[config.mk]
export PLATFORM = ihp-sg13g2
export DESIGN_NAME = mem_port_arbiter
export DESIGN_NICKNAME = d
export VERILOG_FILES = /design/src/rtl/mem_port_arbiter.sv
export SDC_FILE = /design/constraint.sdc
export NUM_CORES = 1
export LEC_CHECK = 0
export BUFFER_PORTS_ARGS = -buffer_cell sg13g2_buf_2
export CAP_MARGIN = 20
export CORE_ASPECT_RATIO = 1.75
export CORE_MARGIN = 20
export CORE_UTILIZATION = 48
export DETAILED_ROUTE_END_ITERATION = 10
export MAX_ROUTING_LAYER = Metal4
export PLACE_DENSITY = 0.95
export SLEW_MARGIN = 25
export SYNTH_ARGS = -nofsm -noshare
export SYNTH_HDL_FRONTEND = slang
export SYNTH_SLANG_ARGS = --single-unit
[constraint.sdc]
create_clock -name i_clk -period 2.2 [get_ports i_clk]
set_input_delay 0.66 -clock i_clk [delete_from_list [all_inputs] [get_ports i_clk]]
set_output_delay 0.66 -clock i_clk [all_outputs]
set_load 0.01 [all_outputs]
[src/rtl/mem_port_arbiter.sv]
// mem_port_arbiter: shares one single-port memory between instruction fetch
// (IF) and data access (DM), one transaction at a time.
// Optional build macro ARB_RR_EN: round-robin arbitration on contention.
// Without ARB_RR_EN, DM has fixed priority over IF.
module mem_port_arbiter #(
  parameter int P_DATA_WIDTH = 32,
  parameter int P_ADDR_WIDTH = 10
) (
  input  logic                      i_clk,
  input  logic                      i_rst,
  input  logic                      i_if_req,
  input  logic [P_ADDR_WIDTH-1:0]   i_if_addr,
  input  logic                      i_if_flush,
  output logic                      o_if_gnt,
  output logic                      o_if_rvalid,
  output logic [P_DATA_WIDTH-1:0]   o_if_rdata,
  input  logic                      i_dm_req,
  input  logic                      i_dm_we,
  input  logic [P_ADDR_WIDTH-1:0]   i_dm_addr,
  input  logic [P_DATA_WIDTH-1:0]   i_dm_wdata,
  input  logic [P_DATA_WIDTH/8-1:0] i_dm_be,
  output logic                      o_dm_gnt,
  output logic                      o_dm_rvalid,
  output logic [P_DATA_WIDTH-1:0]   o_dm_rdata,
  output logic                      o_mem_req,
  output logic                      o_mem_we,
  output logic [P_ADDR_WIDTH-1:0]   o_mem_addr,
  output logic [P_DATA_WIDTH-1:0]   o_mem_wdata,
  output logic [P_DATA_WIDTH/8-1:0] o_mem_be,
  input  logic                      i_mem_ready,
  input  logic                      i_mem_rvalid,
  input  logic [P_DATA_WIDTH-1:0]   i_mem_rdata,
  output logic                      o_busy
);

  typedef enum logic [1:0] {IDLE, REQ, RESP} state_t;

  state_t state_reg, state_next;
  logic   owner_dm_reg;   // 1 = current transaction belongs to DM
  logic   drop_reg;       // in-flight fetch response must be discarded
  logic   wr_done_reg;    // write accepted last cycle: pulse DM completion
  logic   dm_first;       // DM wins when both request
  logic   dm_win;
  logic   if_win;
  logic   rd_done;

`ifdef ARB_RR_EN
  logic last_dm_reg;      // 1 = DM was granted most recently

  // Round-robin history: remember who got the last grant.
  always_ff @(posedge i_clk) begin
    if (i_rst) begin
      last_dm_reg <= 1'b0;
    end else if (dm_win) begin
      last_dm_reg <= 1'b1;
    end else if (if_win) begin
      last_dm_reg <= 1'b0;
    end
  end

  assign dm_first = !last_dm_reg;
`else
  assign dm_first = 1'b1;
`endif

  // Next-state and combinational handshake outputs.
  always_comb begin
    state_next  = state_reg;
    dm_win      = 1'b0;
    if_win      = 1'b0;
    rd_done     = 1'b0;
    o_dm_gnt    = 1'b0;
    o_if_gnt    = 1'b0;
    o_if_rvalid = 1'b0;
    o_dm_rvalid = 1'b0;
    o_if_rdata  = '0;
    o_dm_rdata  = '0;
    if (!i_rst) begin
      case (state_reg)
        IDLE: begin
          dm_win = i_dm_req && (!i_if_req || dm_first);
          if_win = i_if_req && !dm_win;
          if (dm_win || if_win) begin
            state_next = REQ;
          end
        end
        REQ: begin
          if (i_mem_ready) begin
            state_next = o_mem_we ? IDLE : RESP;
          end
        end
        RESP: begin
          if (i_mem_rvalid) begin
            rd_done    = 1'b1;
            state_next = IDLE;
          end
        end
        default: state_next = IDLE;
      endcase
      o_dm_gnt    = dm_win;
      o_if_gnt    = if_win;
      // A flush in the very cycle the data returns also kills the response.
      o_if_rvalid = rd_done && !owner_dm_reg && !drop_reg && !i_if_flush;
      o_dm_rvalid = (rd_done && owner_dm_reg) || wr_done_reg;
      o_if_rdata  = o_if_rvalid ? i_mem_rdata : '0;
      o_dm_rdata  = (rd_done && owner_dm_reg) ? i_mem_rdata : '0;
    end
  end

  assign o_mem_req = (state_reg == REQ);
  assign o_busy    = (state_reg != IDLE);

  // State, owner, drop flag and the captured memory command.
  always_ff @(posedge i_clk) begin
    if (i_rst) begin
      state_reg    <= IDLE;
      owner_dm_reg <= 1'b0;
      drop_reg     <= 1'b0;
      wr_done_reg  <= 1'b0;
      o_mem_we     <= 1'b0;
      o_mem_addr   <= '0;
      o_mem_wdata  <= '0;
      o_mem_be     <= '0;
    end else begin
      state_reg   <= state_next;
      wr_done_reg <= (state_reg == REQ) && i_mem_ready && o_mem_we;
      if (dm_win) begin
        owner_dm_reg <= 1'b1;
        o_mem_we     <= i_dm_we;
        o_mem_addr   <= i_dm_addr;
        o_mem_wdata  <= i_dm_wdata;
        o_mem_be     <= i_dm_be;
      end else if (if_win) begin
        // Fetches are always full-word reads.
        owner_dm_reg <= 1'b0;
        o_mem_we     <= 1'b0;
        o_mem_addr   <= i_if_addr;
        o_mem_wdata  <= '0;
        o_mem_be     <= '1;
      end
      if (state_reg == IDLE) begin
        drop_reg <= 1'b0;
      end else if (i_if_flush && !owner_dm_reg) begin
        drop_reg <= 1'b1;
      end
    end
  end

endmodule
# [Word-level counts from Yosys, hierarchy flattened]
# Index checks and enable logic that the tools add are counted.
[totals] ff_bits=52 latchBits=0 ramBits=0 rom_bits=0 input_bits=96 out_inout_bits=117 elab_cells=59 memories=0
[op_classes] addsub=0 mul=0 div=0 order_cmp=0 n_eq_ne=5 shifts=0 mux=27 bitwise=0 reduce_logical=19
[ops] operator="two-way mux 32 bit" n=6
[ops] operator="two-way mux 10 bit" n=2
[ops] operator="two-way mux 1 bit" n=12
[ops] operator="logical AND 1 bit" n=8
[ops] operator="two-way mux 2 bit" n=4
[ops] operator="two-way mux 4 bit" n=2
[ops] operator="case mux 2 bit (3 select lines)" n=1
[ops] operator="logical NOT 1 bit" n=4
[ops] operator="inequality test 2 bit (second input constant)" n=2
[ops] operator="nonzero test 2 bit" n=2
[ops] operator="AND reduction 3 bit" n=1
[ops] operator="== test 2 x 1 -> 1 bit (second input constant)" n=1
[ops] operator="== test 2 bit (second input constant)" n=1
[ops] operator="logical NOT 2 bit" n=1
[ops] operator="logical OR 1 bit" n=2
[ops] operator="inequality test 2 x 1 -> 1 bit (second input constant)" n=1
[ops] operator="OR reduction 2 bit" n=1

# [Logic depth before layout (Yosys ltp)]
# Gate-level depths: netlist of run 1.
[depth] ltp_word=8 mapped_depth=6 ltp_nobuf=4

# [Worst setup path before layout of run 1]
# Ideal clock, no wire load.
[synth_path] path_type="in2out" startpoint="input port i_rst" endpoint="output port o_dm_rdata[0]" arrival_ns=1.216 required_time_ns=1.540 slack_ns=0.324 stages=6 n_path_buf=3 path_cell_list="buf_4 inv_2 and4_1 buf_8 buf_8 and2_1"
[synth_via] elab_chain_len=1
[synth_rtl] element="start, declared" line_no="10" text="input logic i_rst,"
[synth_rtl] element="two-way mux 32 bit" line_no="78" text="if (!i_rst) begin"
[synth_rtl] element="end, declared" line_no="24" text="output logic [P_DATA_WIDTH-1:0] o_dm_rdata,"
# No other way between the ends.

# [Worst setup path after layout of run 1]
[layout_path] startpoint="input port i_if_flush" endpoint="output port o_if_rdata[1]"
[layout_via] elab_chain_len=4
[layout_rtl] element="start, declared" line_no="13" text="input logic i_if_flush,"
[layout_rtl] element="logical NOT 1 bit" line_no="103" text="o_if_rvalid = rd_done && !owner_dm_reg && !drop_reg && !i_if_flush;"
[layout_rtl] element="logical AND 1 bit" line_no="103"
[layout_rtl] element="two-way mux 32 bit" line_no="105" text="o_if_rdata = o_if_rvalid ? i_mem_rdata : '0;"
[layout_rtl] element="two-way mux 32 bit" line_no="78"
[layout_rtl] element="end, declared" line_no="16" text="output logic [P_DATA_WIDTH-1:0] o_if_rdata,"
# No other way between the ends.

==> results of run 1 <==
-- cell type report --
cell class,instances,area share
Inverter,38,0.0277
Clock inverter,4,0.00289
Multi-Input combinational cell,208,0.269
Sequential cell,52,0.338
Tie cell,52,0.0501
Clock buffer,9,0.0173
Timing Repair Buffer,250,0.295
-- placed cells by master (no fill, tap or decap), types with 2 or more instances in the layout --
cell      count
o21ai_1      36
nand4_1      33
buf_4         9
inv_1        41
nand3b_1      9
nand2b_1      2
and4_1        2
buf_1        33
nor3_1       12
a21o_1       11
nor2_1        3
and2_1       64
buf_2       216
a21oi_1      17
nand2_1      11
tiehi        52
dfrbpq_1     52
-- report_power, final --
group / internal [mW] / switching, mW
sequential: 1.36 / 0.0224
clock: 0.156 / 0.203
combinational: 0.123 / 0.160
total: 1.64 / 0.386
-- layer usage --
metal | part of all wire | track usage | vias to the layer above
Metal3 | 0.44 | 0.147 | 103
Metal4 | 0.039 | 0.00159 | 0
Metal2 | 0.52 | 0.269 | 1451
Metal1 | - | - | 1660
Metal5 | 0 | - | -
-- worst max path at each step --
stage / startpoint / depth (start not counted) / slack (ns) / endpoint
after global routing: i_if_flush / 7 / 0.007 / o_if_rdata[26]
after CTS: i_if_flush / 7 / 0.04 / o_if_rdata[26]
after floorplan: i_rst / 6 / 0.32 / o_dm_rdata[0]
final: i_if_flush / 7 / 0.08 / o_if_rdata[1]
after global placement: i_if_flush / 7 / 0.11 / o_if_rdata[26]
after detailed placement: i_if_flush / 7 / 0.04 / o_if_rdata[26]
-- per-stage QoR --
stage / cells / power, mW / area, um^2 / hold slack (ns) / setup slack (ns)
floorplan: 381 / 1.55 / 5690 / 0.265 / 0.324
detailed placement: 600 / 1.68 / 7380 / 0.289 / 0.0423
CTS: 613 / 2.03 / 7530 / 0.304 / 0.0396
global placement: 600 / 1.66 / 7380 / 0.281 / 0.111
global route: 613 / 2.10 / 7530 / 0.324 / 0.00728
finish: 613 / 2.02 / 7530 / 0.302 / 0.0828
-- worst min-delay path: stages (launching register included) --
cell	delay, ns
dfrbpq_1	0.19
a21oi_1	0.05
nor3_1	0.04
-- cells by family after synthesis --
group,after synthesis,share of synthesized area
AND/OR/NAND/NOR,142,0.259
AO/OA/AOI/OAI,66,0.122
other,1,0.00137
flip-flops,52,0.479
buffers and inverters,69,0.139
==> impl_metrics.toml, run 1 <==
[synthesis]
synth-seq-area-share = 0.479
synth.area.top_cells = "dfrbpq_1, and2_1, nand4_1, o21ai_1, buf_8"
yosysUniqueCellTypes = 28
post_synth.cell_area_avg_um2 = 16.1
yosysMostFrequentCell = "and2_1"
synth-seq-cells = 52
yosys.area.top_type = "dfrbpq_1"
synth_top_area_frac = 0.479
synthCells = 330
netlist_top_cells_count = "and2_1, dfrbpq_1, inv_1"
synthFlopType = "dfrbpq_1"
synth_area_mm2 = 0.00532
ys_warn_count = 1

[placed_design]
hpwl_mm = 14.1
portBuffers = 212
gp_congestion = 0.783

[critical_path]
crit_path_start_kind = "input port"
reg2reg_depth = 5
rrSetupSlack_ns = 1.01
critPathKind = "input port to output pin"
path_max_fanout = 8
arrival_ns = 1.46
slowest_delay_ns = 0.19
path_common_cell = "buf_2"
cpMaxStageDelayCell = "and4_1"
cp-end-kind = "output pin"
timing.rr.end = "o_mem_wdata[13]$_SDFFE_PP0P_"
r2r-start = "state_reg[0]$_SDFFE_PP0P_"
critPathBufInv = 4
cp.required_ns = 1.54
path_cells = "buf_2 > nor3_1 > and4_1 > buf_2 > buf_1 > and2_1 > buf_2"
cp_top_family = "buffers and inverters"

[die]
taps = 0
rows = 36
fp.dieH_um = 179
start_util = 0.493
die_x_um = 120
io_pins = 213
core_area_mm2 = 0.0108
die-area_mm2 = 0.0214

[clocking]
cts_tree = "done"
clk_path_buf_depth = 2
cts_sinks = 52
clk_latency_ns = 0.23
cts_resized = 0
holdBufCountCts = 0
clkSlewWorstSetupHoldPaths_ns = 0.05
cts_buffers = 9
postCtsSetupBuffers = 0
cts_root_buf = "buf_4"
htree_levels = 3

[final_layout]
final_nets = 707
largest_register = "o_mem_wdata"
finish.utilization = 0.699
multi_input_area_mm2 = 0.00202
num-fill-cells = 514
largest_reg_flops = 32
area_growth_pct = 41.7
drive_above_1_share = 0.374
top_regs = "o_mem_wdata x32, o_mem_addr x10, o_mem_be x4"
seq_area_mm2 = 0.00255
num_antenna_cells = 0

[route]
route.layer.metal2.wl_mm = 8.34
dr.pass1.iters = 4
metal4_length_um = 636
drt_iter0_drc = 262
dr_wl_metal3_mm = 7.17
drc = 0
antenna_left = 0
route.vias.total = 3214
routedWlPerCell_um = 26.4
drt-vias-per-instance = 5.24
wl_mm = 16.2

[sta]
timing.final.crit_share = 0.962
fin_worst_skew_ns = 0.00332
fmax_ghz = 0.472
slew_headroom = 0.928
finalSetupViolCount = 0
finalSetupTns_ns = 0
drv_fanout = 0
hold_viol = 0
drv_slew = 0
rsz0062_at_grt = "false"
min_period_ns = 2.12
worst_slew_pin_slew_ns = 0.181

[run_status]
status = "finished, final reports clean"

[global_route]
antenna_found_initial = 0
track_usage = 0.140
first_global_vias = 3120
grt_first_pass_wirelength_mm = 23.0
grt_overflow = 0
grt_max_degree = 9

[power_and_ir_drop]
ir_drop_uv = 3850
p_leak_nw = 255
powerDensity_mw_per_mm2 = 268

[worst_hold_path]
min_to = "o_mem_be[0]$_SDFFE_PP0P_"
min_path_type = "flop to flop"
min_from = "o_mem_be[0]$_SDFFE_PP0P_"
worstHoldPathCells = 2

[flow_run]
drv_cap = 0
(Power assumes the default switching activity.)
==> inputs of run 2 (changes only) <==
--- a/config.mk
+++ b/config.mk
@@ -7,7 +7,7 @@
 export LEC_CHECK = 0
 export BUFFER_PORTS_ARGS = -buffer_cell sg13g2_buf_2
 export CAP_MARGIN = 20
-export CORE_ASPECT_RATIO = 1.75
+export CORE_ASPECT_RATIO = 0.5
 export CORE_MARGIN = 20
 export CORE_UTILIZATION = 48
 export DETAILED_ROUTE_END_ITERATION = 10
==> run 2 against run 1 <==
Against the previous run:
- first-iteration DRC count fell by 37%
- register-to-register slack worse by 0.26 ns
- wire length is 2.7% lower
- total power up 8.7%
- die area rose by 0.83%
- clock power increased by 48%
- non-clock buffer count is 6 higher
- critical path depth is 1 lower
- clock-buffer cell count did not move
- design area up 1.4%
==> impl_metrics.toml, run 2 (same netlist as run 1, synthesis figures left out) <==
[global_route]
track_usage = 0.134
grt_first_pass_wirelength_mm = 22.9
grt_max_degree = 9
antenna_found_initial = 0
first_global_vias = 3112
grt_overflow = 0

[sta]
finalSetupTns_ns = 0
fin_worst_skew_ns = 0.00194
drv_slew = 0
timing.final.crit_share = 0.963
finalSetupViolCount = 0
slew_headroom = 0.929
hold_viol = 0
drv_fanout = 0
fmax_ghz = 0.472
rsz0062_at_grt = "false"
worst_slew_pin_slew_ns = 0.177
setup_ws_ns = 0.0810
min_period_ns = 2.12

[die]
core_area_mm2 = 0.0101
fp.dieH_um = 114
io_pins = 213
rows = 18
die-area_mm2 = 0.0216
die_x_um = 189
start_util = 0.527
taps = 0

[route]
dr.pass1.iters = 4
routedWlPerCell_um = 25.4
wl_mm = 15.7
antenna_left = 0
drc = 0
drt_iter0_drc = 166
route.vias.total = 3178
drt-vias-per-instance = 5.13

[worst_hold_path]
min_to = "drop_reg$_SDFFE_PP0P_"
min_path_type = "flop to flop"
min_from = "drop_reg$_SDFFE_PP0P_"
worstHoldPathCells = 2

[clocking]
clkSlewWorstSetupHoldPaths_ns = 0.03
cts_sinks = 52
clk_latency_ns = 0.17
clk_path_buf_depth = 2
cts_buffers = 9
cts_root_buf = "buf_8"
htree_levels = 3
holdBufCountCts = 0
postCtsSetupBuffers = 0
cts_tree = "done"
cts_resized = 0

[critical_path]
path_common_cell = "buf_2"
critPathKind = "input port to output pin"
reg2reg_depth = 7
critPathBufInv = 3
r2r-start = "state_reg[0]$_SDFFE_PP0P_"
timing.rr.end = "o_mem_wdata[12]$_SDFFE_PP0P_"
cp-end-kind = "output pin"
rrSetupSlack_ns = 0.75
cpMaxStageDelayCell = "and4_2"
cp.required_ns = 1.54
path_max_fanout = 8
cp_top_family = "simple AND/OR/NAND/NOR gates"
arrival_ns = 1.46
slowest_delay_ns = 0.27
crit_path_start_kind = "input port"
path_cells = "buf_2 > nor3_1 > and4_2 > buf_1 > and2_1 > buf_2"

[final_layout]
largest_register = "o_mem_wdata"
seq_area_mm2 = 0.00255
top_regs = "o_mem_wdata x32, o_mem_addr x10, o_mem_be x4"
final_nets = 713
mostFrequentLayoutCells = "buf_2, and2_1, dfrbpq_1, tiehi, buf_1"
num_antenna_cells = 0
area_growth_pct = 43.7
final_common_cell = "buf_2"
multi_input_area_mm2 = 0.00203
num-fill-cells = 455
drive_above_1_share = 0.363
largest_reg_flops = 32

[run_status]
status = "finished, final reports clean"

[flow_run]
drv_cap = 0

[power_and_ir_drop]
p_leak_nw = 209
powerDensity_mw_per_mm2 = 288
ir_drop_uv = 4410

[placed_design]
preCtsSetupSlack_ns = 0.0559
portBuffers = 212
hpwl_mm = 13.6
gp_congestion = 0.818
run 2: layer usage:
| layer | share of wire | track usage | wire, um | vias to the layer above |
|---|---|---|---|---|
| Metal3 | 0.39 | 0.130 | 6130 | 85 |
| Metal1 | - | - | - | 1672 |
| Metal2 | 0.58 | 0.272 | 9100 | 1421 |
| Metal4 | 0.031 | 0 | 482 | 0 |
| Metal5 | 0 | - | 0 | - |
run 2: worst min-delay path: cells and delay by family (launching register included):
kind	cells	cell delay, ns
simple gates	1	0.04
flops	1	0.18
compound gates	1	0.05
run 2: how the worst max path moves through the flow:
stage,end,cells after the start,start,slack (ns)
final,o_if_rdata[28],6,i_if_flush,0.08
after global placement,o_if_rdata[24],6,i_if_flush,0.11
after detailed placement,o_if_rdata[18],6,i_if_flush,0.06
after global routing,o_if_rdata[18],6,i_if_flush,0.009
after floorplan,o_dm_rdata[0],6,i_rst,0.32
after CTS,o_if_rdata[18],6,i_if_flush,0.05
run 2: cell type report:
class	count	share of cell area
Multi-Input combinational cell	208	0.265
Inverter	38	0.0273
Timing Repair Buffer	256	0.294
Sequential cell	52	0.334
Clock buffer	9	0.0278
Tie cell	52	0.0494
Clock inverter	4	0.00285
run 2: power breakdown:
group / switching, mW / internal, mW
registers: 0.0232 / 1.36
logic: 0.154 / 0.125
clock network: 0.227 / 0.307
run 2: metrics by stage:
| step | hold WS, ns | util | std cells | area, um^2 | power (mW) |
|---|---|---|---|---|---|
| floorplan | 0.265 | - | 381 | 5690 | 1.55 |
| global placement | 0.278 | 0.733 | 606 | 7400 | 1.66 |
| detailed placement | 0.285 | 0.733 | 606 | 7400 | 1.67 |
| CTS | 0.297 | 0.757 | 619 | 7640 | 2.20 |
| global route | 0.310 | 0.757 | 619 | 7640 | 2.27 |
| finish | 0.295 | 0.757 | 619 | 7640 | 2.20 |
==> inputs of run 3 (changes only) <==
==> constraint.sdc (replaced) <==
create_clock -name i_clk -period 2.2 [get_ports i_clk]
set_input_delay 0.66 -clock i_clk [delete_from_list [all_inputs] [get_ports i_clk]]
set_output_delay 0.66 -clock i_clk [all_outputs]
set_load 0.02 [all_outputs]
==> run 3 against run 2 <==
Against the previous run:
- wire length up 4.4%
- worst setup slack about the same
- worst hold slack worse by 0.0029 ns
- sequential power is essentially flat
- combinational power is 11% higher
- design area stayed put
- first-iteration DRC count up 4.2%
- utilization unchanged
- sequential share of layout area is the same
- fmax barely moved
==> impl_metrics.toml, run 3 (same netlist as run 1, synthesis figures left out) <==
[global_route]
grt_use_metal4 = 0.00131
first_global_vias = 3133
use_metal2 = 0.283
gr-usage-metal3 = 0.134
grt.busiest_layer = "Metal2"
antenna_found_initial = 0
grt_overflow = 0
grt_max_degree = 9
track_usage = 0.139
grt_first_pass_wirelength_mm = 23.7

[power_and_ir_drop]
p_leak_nw = 207
power_mw = 2.23
powerDensity_mw_per_mm2 = 292
ir_drop_uv = 8560

[critical_path]
startpoint = "i_if_flush"
timing.rr.end = "o_mem_wdata[5]$_SDFFE_PP0P_"
cp.required_ns = 1.54
arrival_ns = 1.46
r2r-start = "state_reg[0]$_SDFFE_PP0P_"
path_max_fanout = 8
crit_path_start_kind = "input port"
rrSetupSlack_ns = 0.74
critPathKind = "input port to output pin"
cp-end-kind = "output pin"
reg2reg_depth = 7

[clocking]
cts_buffers = 9
holdBufCountCts = 0
clkSlewWorstSetupHoldPaths_ns = 0.03
clk_latency_ns = 0.17
htree_levels = 3
cts_sinks = 52
clk_path_buf_depth = 2
cts_root_buf = "buf_8"
cts_tree = "done"

[placed_design]
portBuffers = 212
gp_congestion = 0.818
hpwl_mm = 13.9

[die]
taps = 0
io_pins = 213
die_x_um = 189
core_area_mm2 = 0.0101
fp.dieH_um = 114
die-area_mm2 = 0.0216
start_util = 0.527
rows = 18

[sta]
min_period_ns = 2.12
timing.final.crit_share = 0.963
fmax_ghz = 0.472
drv_slew = 0
finalSetupViolCount = 0
worst_slew_pin_slew_ns = 0.179
hold_ws_ns = 0.292
slew_headroom = 0.929
fin_worst_skew_ns = 0.00306
drv_fanout = 0
rsz0062_at_grt = "false"
finalSetupTns_ns = 0
hold_viol = 0

[route]
metal4_length_um = 636
route.vias.total = 3262
antenna_left = 0
drt-vias-per-instance = 5.27
drc = 0
routedWlPerCell_um = 26.5
wl_mm = 16.4
drt_iter0_drc = 173
dr_wl_metal3_mm = 6.35
route.layer.metal2.wl_mm = 9.41
dr.pass1.iters = 4

[worst_hold_path]
min_to = "o_mem_be[2]$_SDFFE_PP0P_"
min_path_type = "flop to flop"
min_from = "o_mem_be[2]$_SDFFE_PP0P_"
worstHoldPathCells = 2

[run_status]
status = "finished, final reports clean"

[final_layout]
final_common_cell = "buf_2"
largest_register = "o_mem_wdata"
area_growth_pct = 43.7
num-fill-cells = 454
final_nets = 713
largest_reg_flops = 32
num_antenna_cells = 0
mostFrequentLayoutCells = "buf_2, and2_1, dfrbpq_1, tiehi, buf_1"
top_regs = "o_mem_wdata x32, o_mem_addr x10, o_mem_be x4"
drive_above_1_share = 0.363

[flow_run]
drv_cap = 0
## run 3: cell counts in the layout (fill, tap and decap cells not counted)
No cell type changed its count.
## run 3: how the worst max path moves through the flow
stage               depth (start not counted)             end  slack (ns)
global route                                6  o_if_rdata[18]       0.009
global placement                            6  o_if_rdata[24]        0.09
finish                                      6  o_if_rdata[18]        0.08
detailed placement                          6  o_if_rdata[18]        0.07
CTS                                         6  o_if_rdata[18]        0.06
floorplan                                   6   o_dm_rdata[0]        0.29
## run 3: what timing repair did
action | 4_1_cts | 5_1_grt
resized for setup | 0 | 1
endpoints found under the setup margin | 0 | 7
setup buffers | 0 | 0
## run 3: power breakdown
group | switching [mW] | total (mW) | internal (mW)
Clock | 0.224 | 0.531 | 0.307
Sequential | 0.0239 | 1.39 | 1.36
Combinational | 0.184 | 0.309 | 0.125
Total | 0.432 | 2.23 | 1.79
## run 3: metrics by stage
stage | setup slack (ns) | instance area, um^2 | utilization | instances
6_report | 0.0806 | 7640 | 0.757 | 619
2_1_floorplan | 0.293 | 5690 | - | 381
3_3_place_gp | 0.0920 | 7400 | 0.733 | 606
3_5_place_dp | 0.0664 | 7400 | 0.733 | 606
4_1_cts | 0.0646 | 7640 | 0.757 | 619
5_1_grt | 0.00930 | 7640 | 0.757 | 619
## run 3: layout make-up
cell class / instances / area, um^2 / share of cell area
multi-input cells: 208 / 2030 / 0.265
flip-flops and latches: 52 / 2550 / 0.334
repair buffers: 256 / 2240 / 0.294
clock inverters: 4 / 21.8 / 0.00285
tie cells: 52 / 377 / 0.0494
inverters: 38 / 209 / 0.0273
clock buffers: 9 / 212 / 0.0278
## run 3: routing by layer
| layer | share of wire | vias to the layer above |
|---|---|---|
| Metal1 | - | 1665 |
| Metal2 | 0.57 | 1494 |
| Metal3 | 0.39 | 103 |
| Metal4 | 0.039 | 0 |
| Metal5 | 0 | - |
## run 3: worst max-delay path: stages
cell and delay [ns]:
buf_2 0.06, nor3_1 0.08, and4_2 0.26, buf_1 0.17, and2_1 0.12, buf_2 0.10
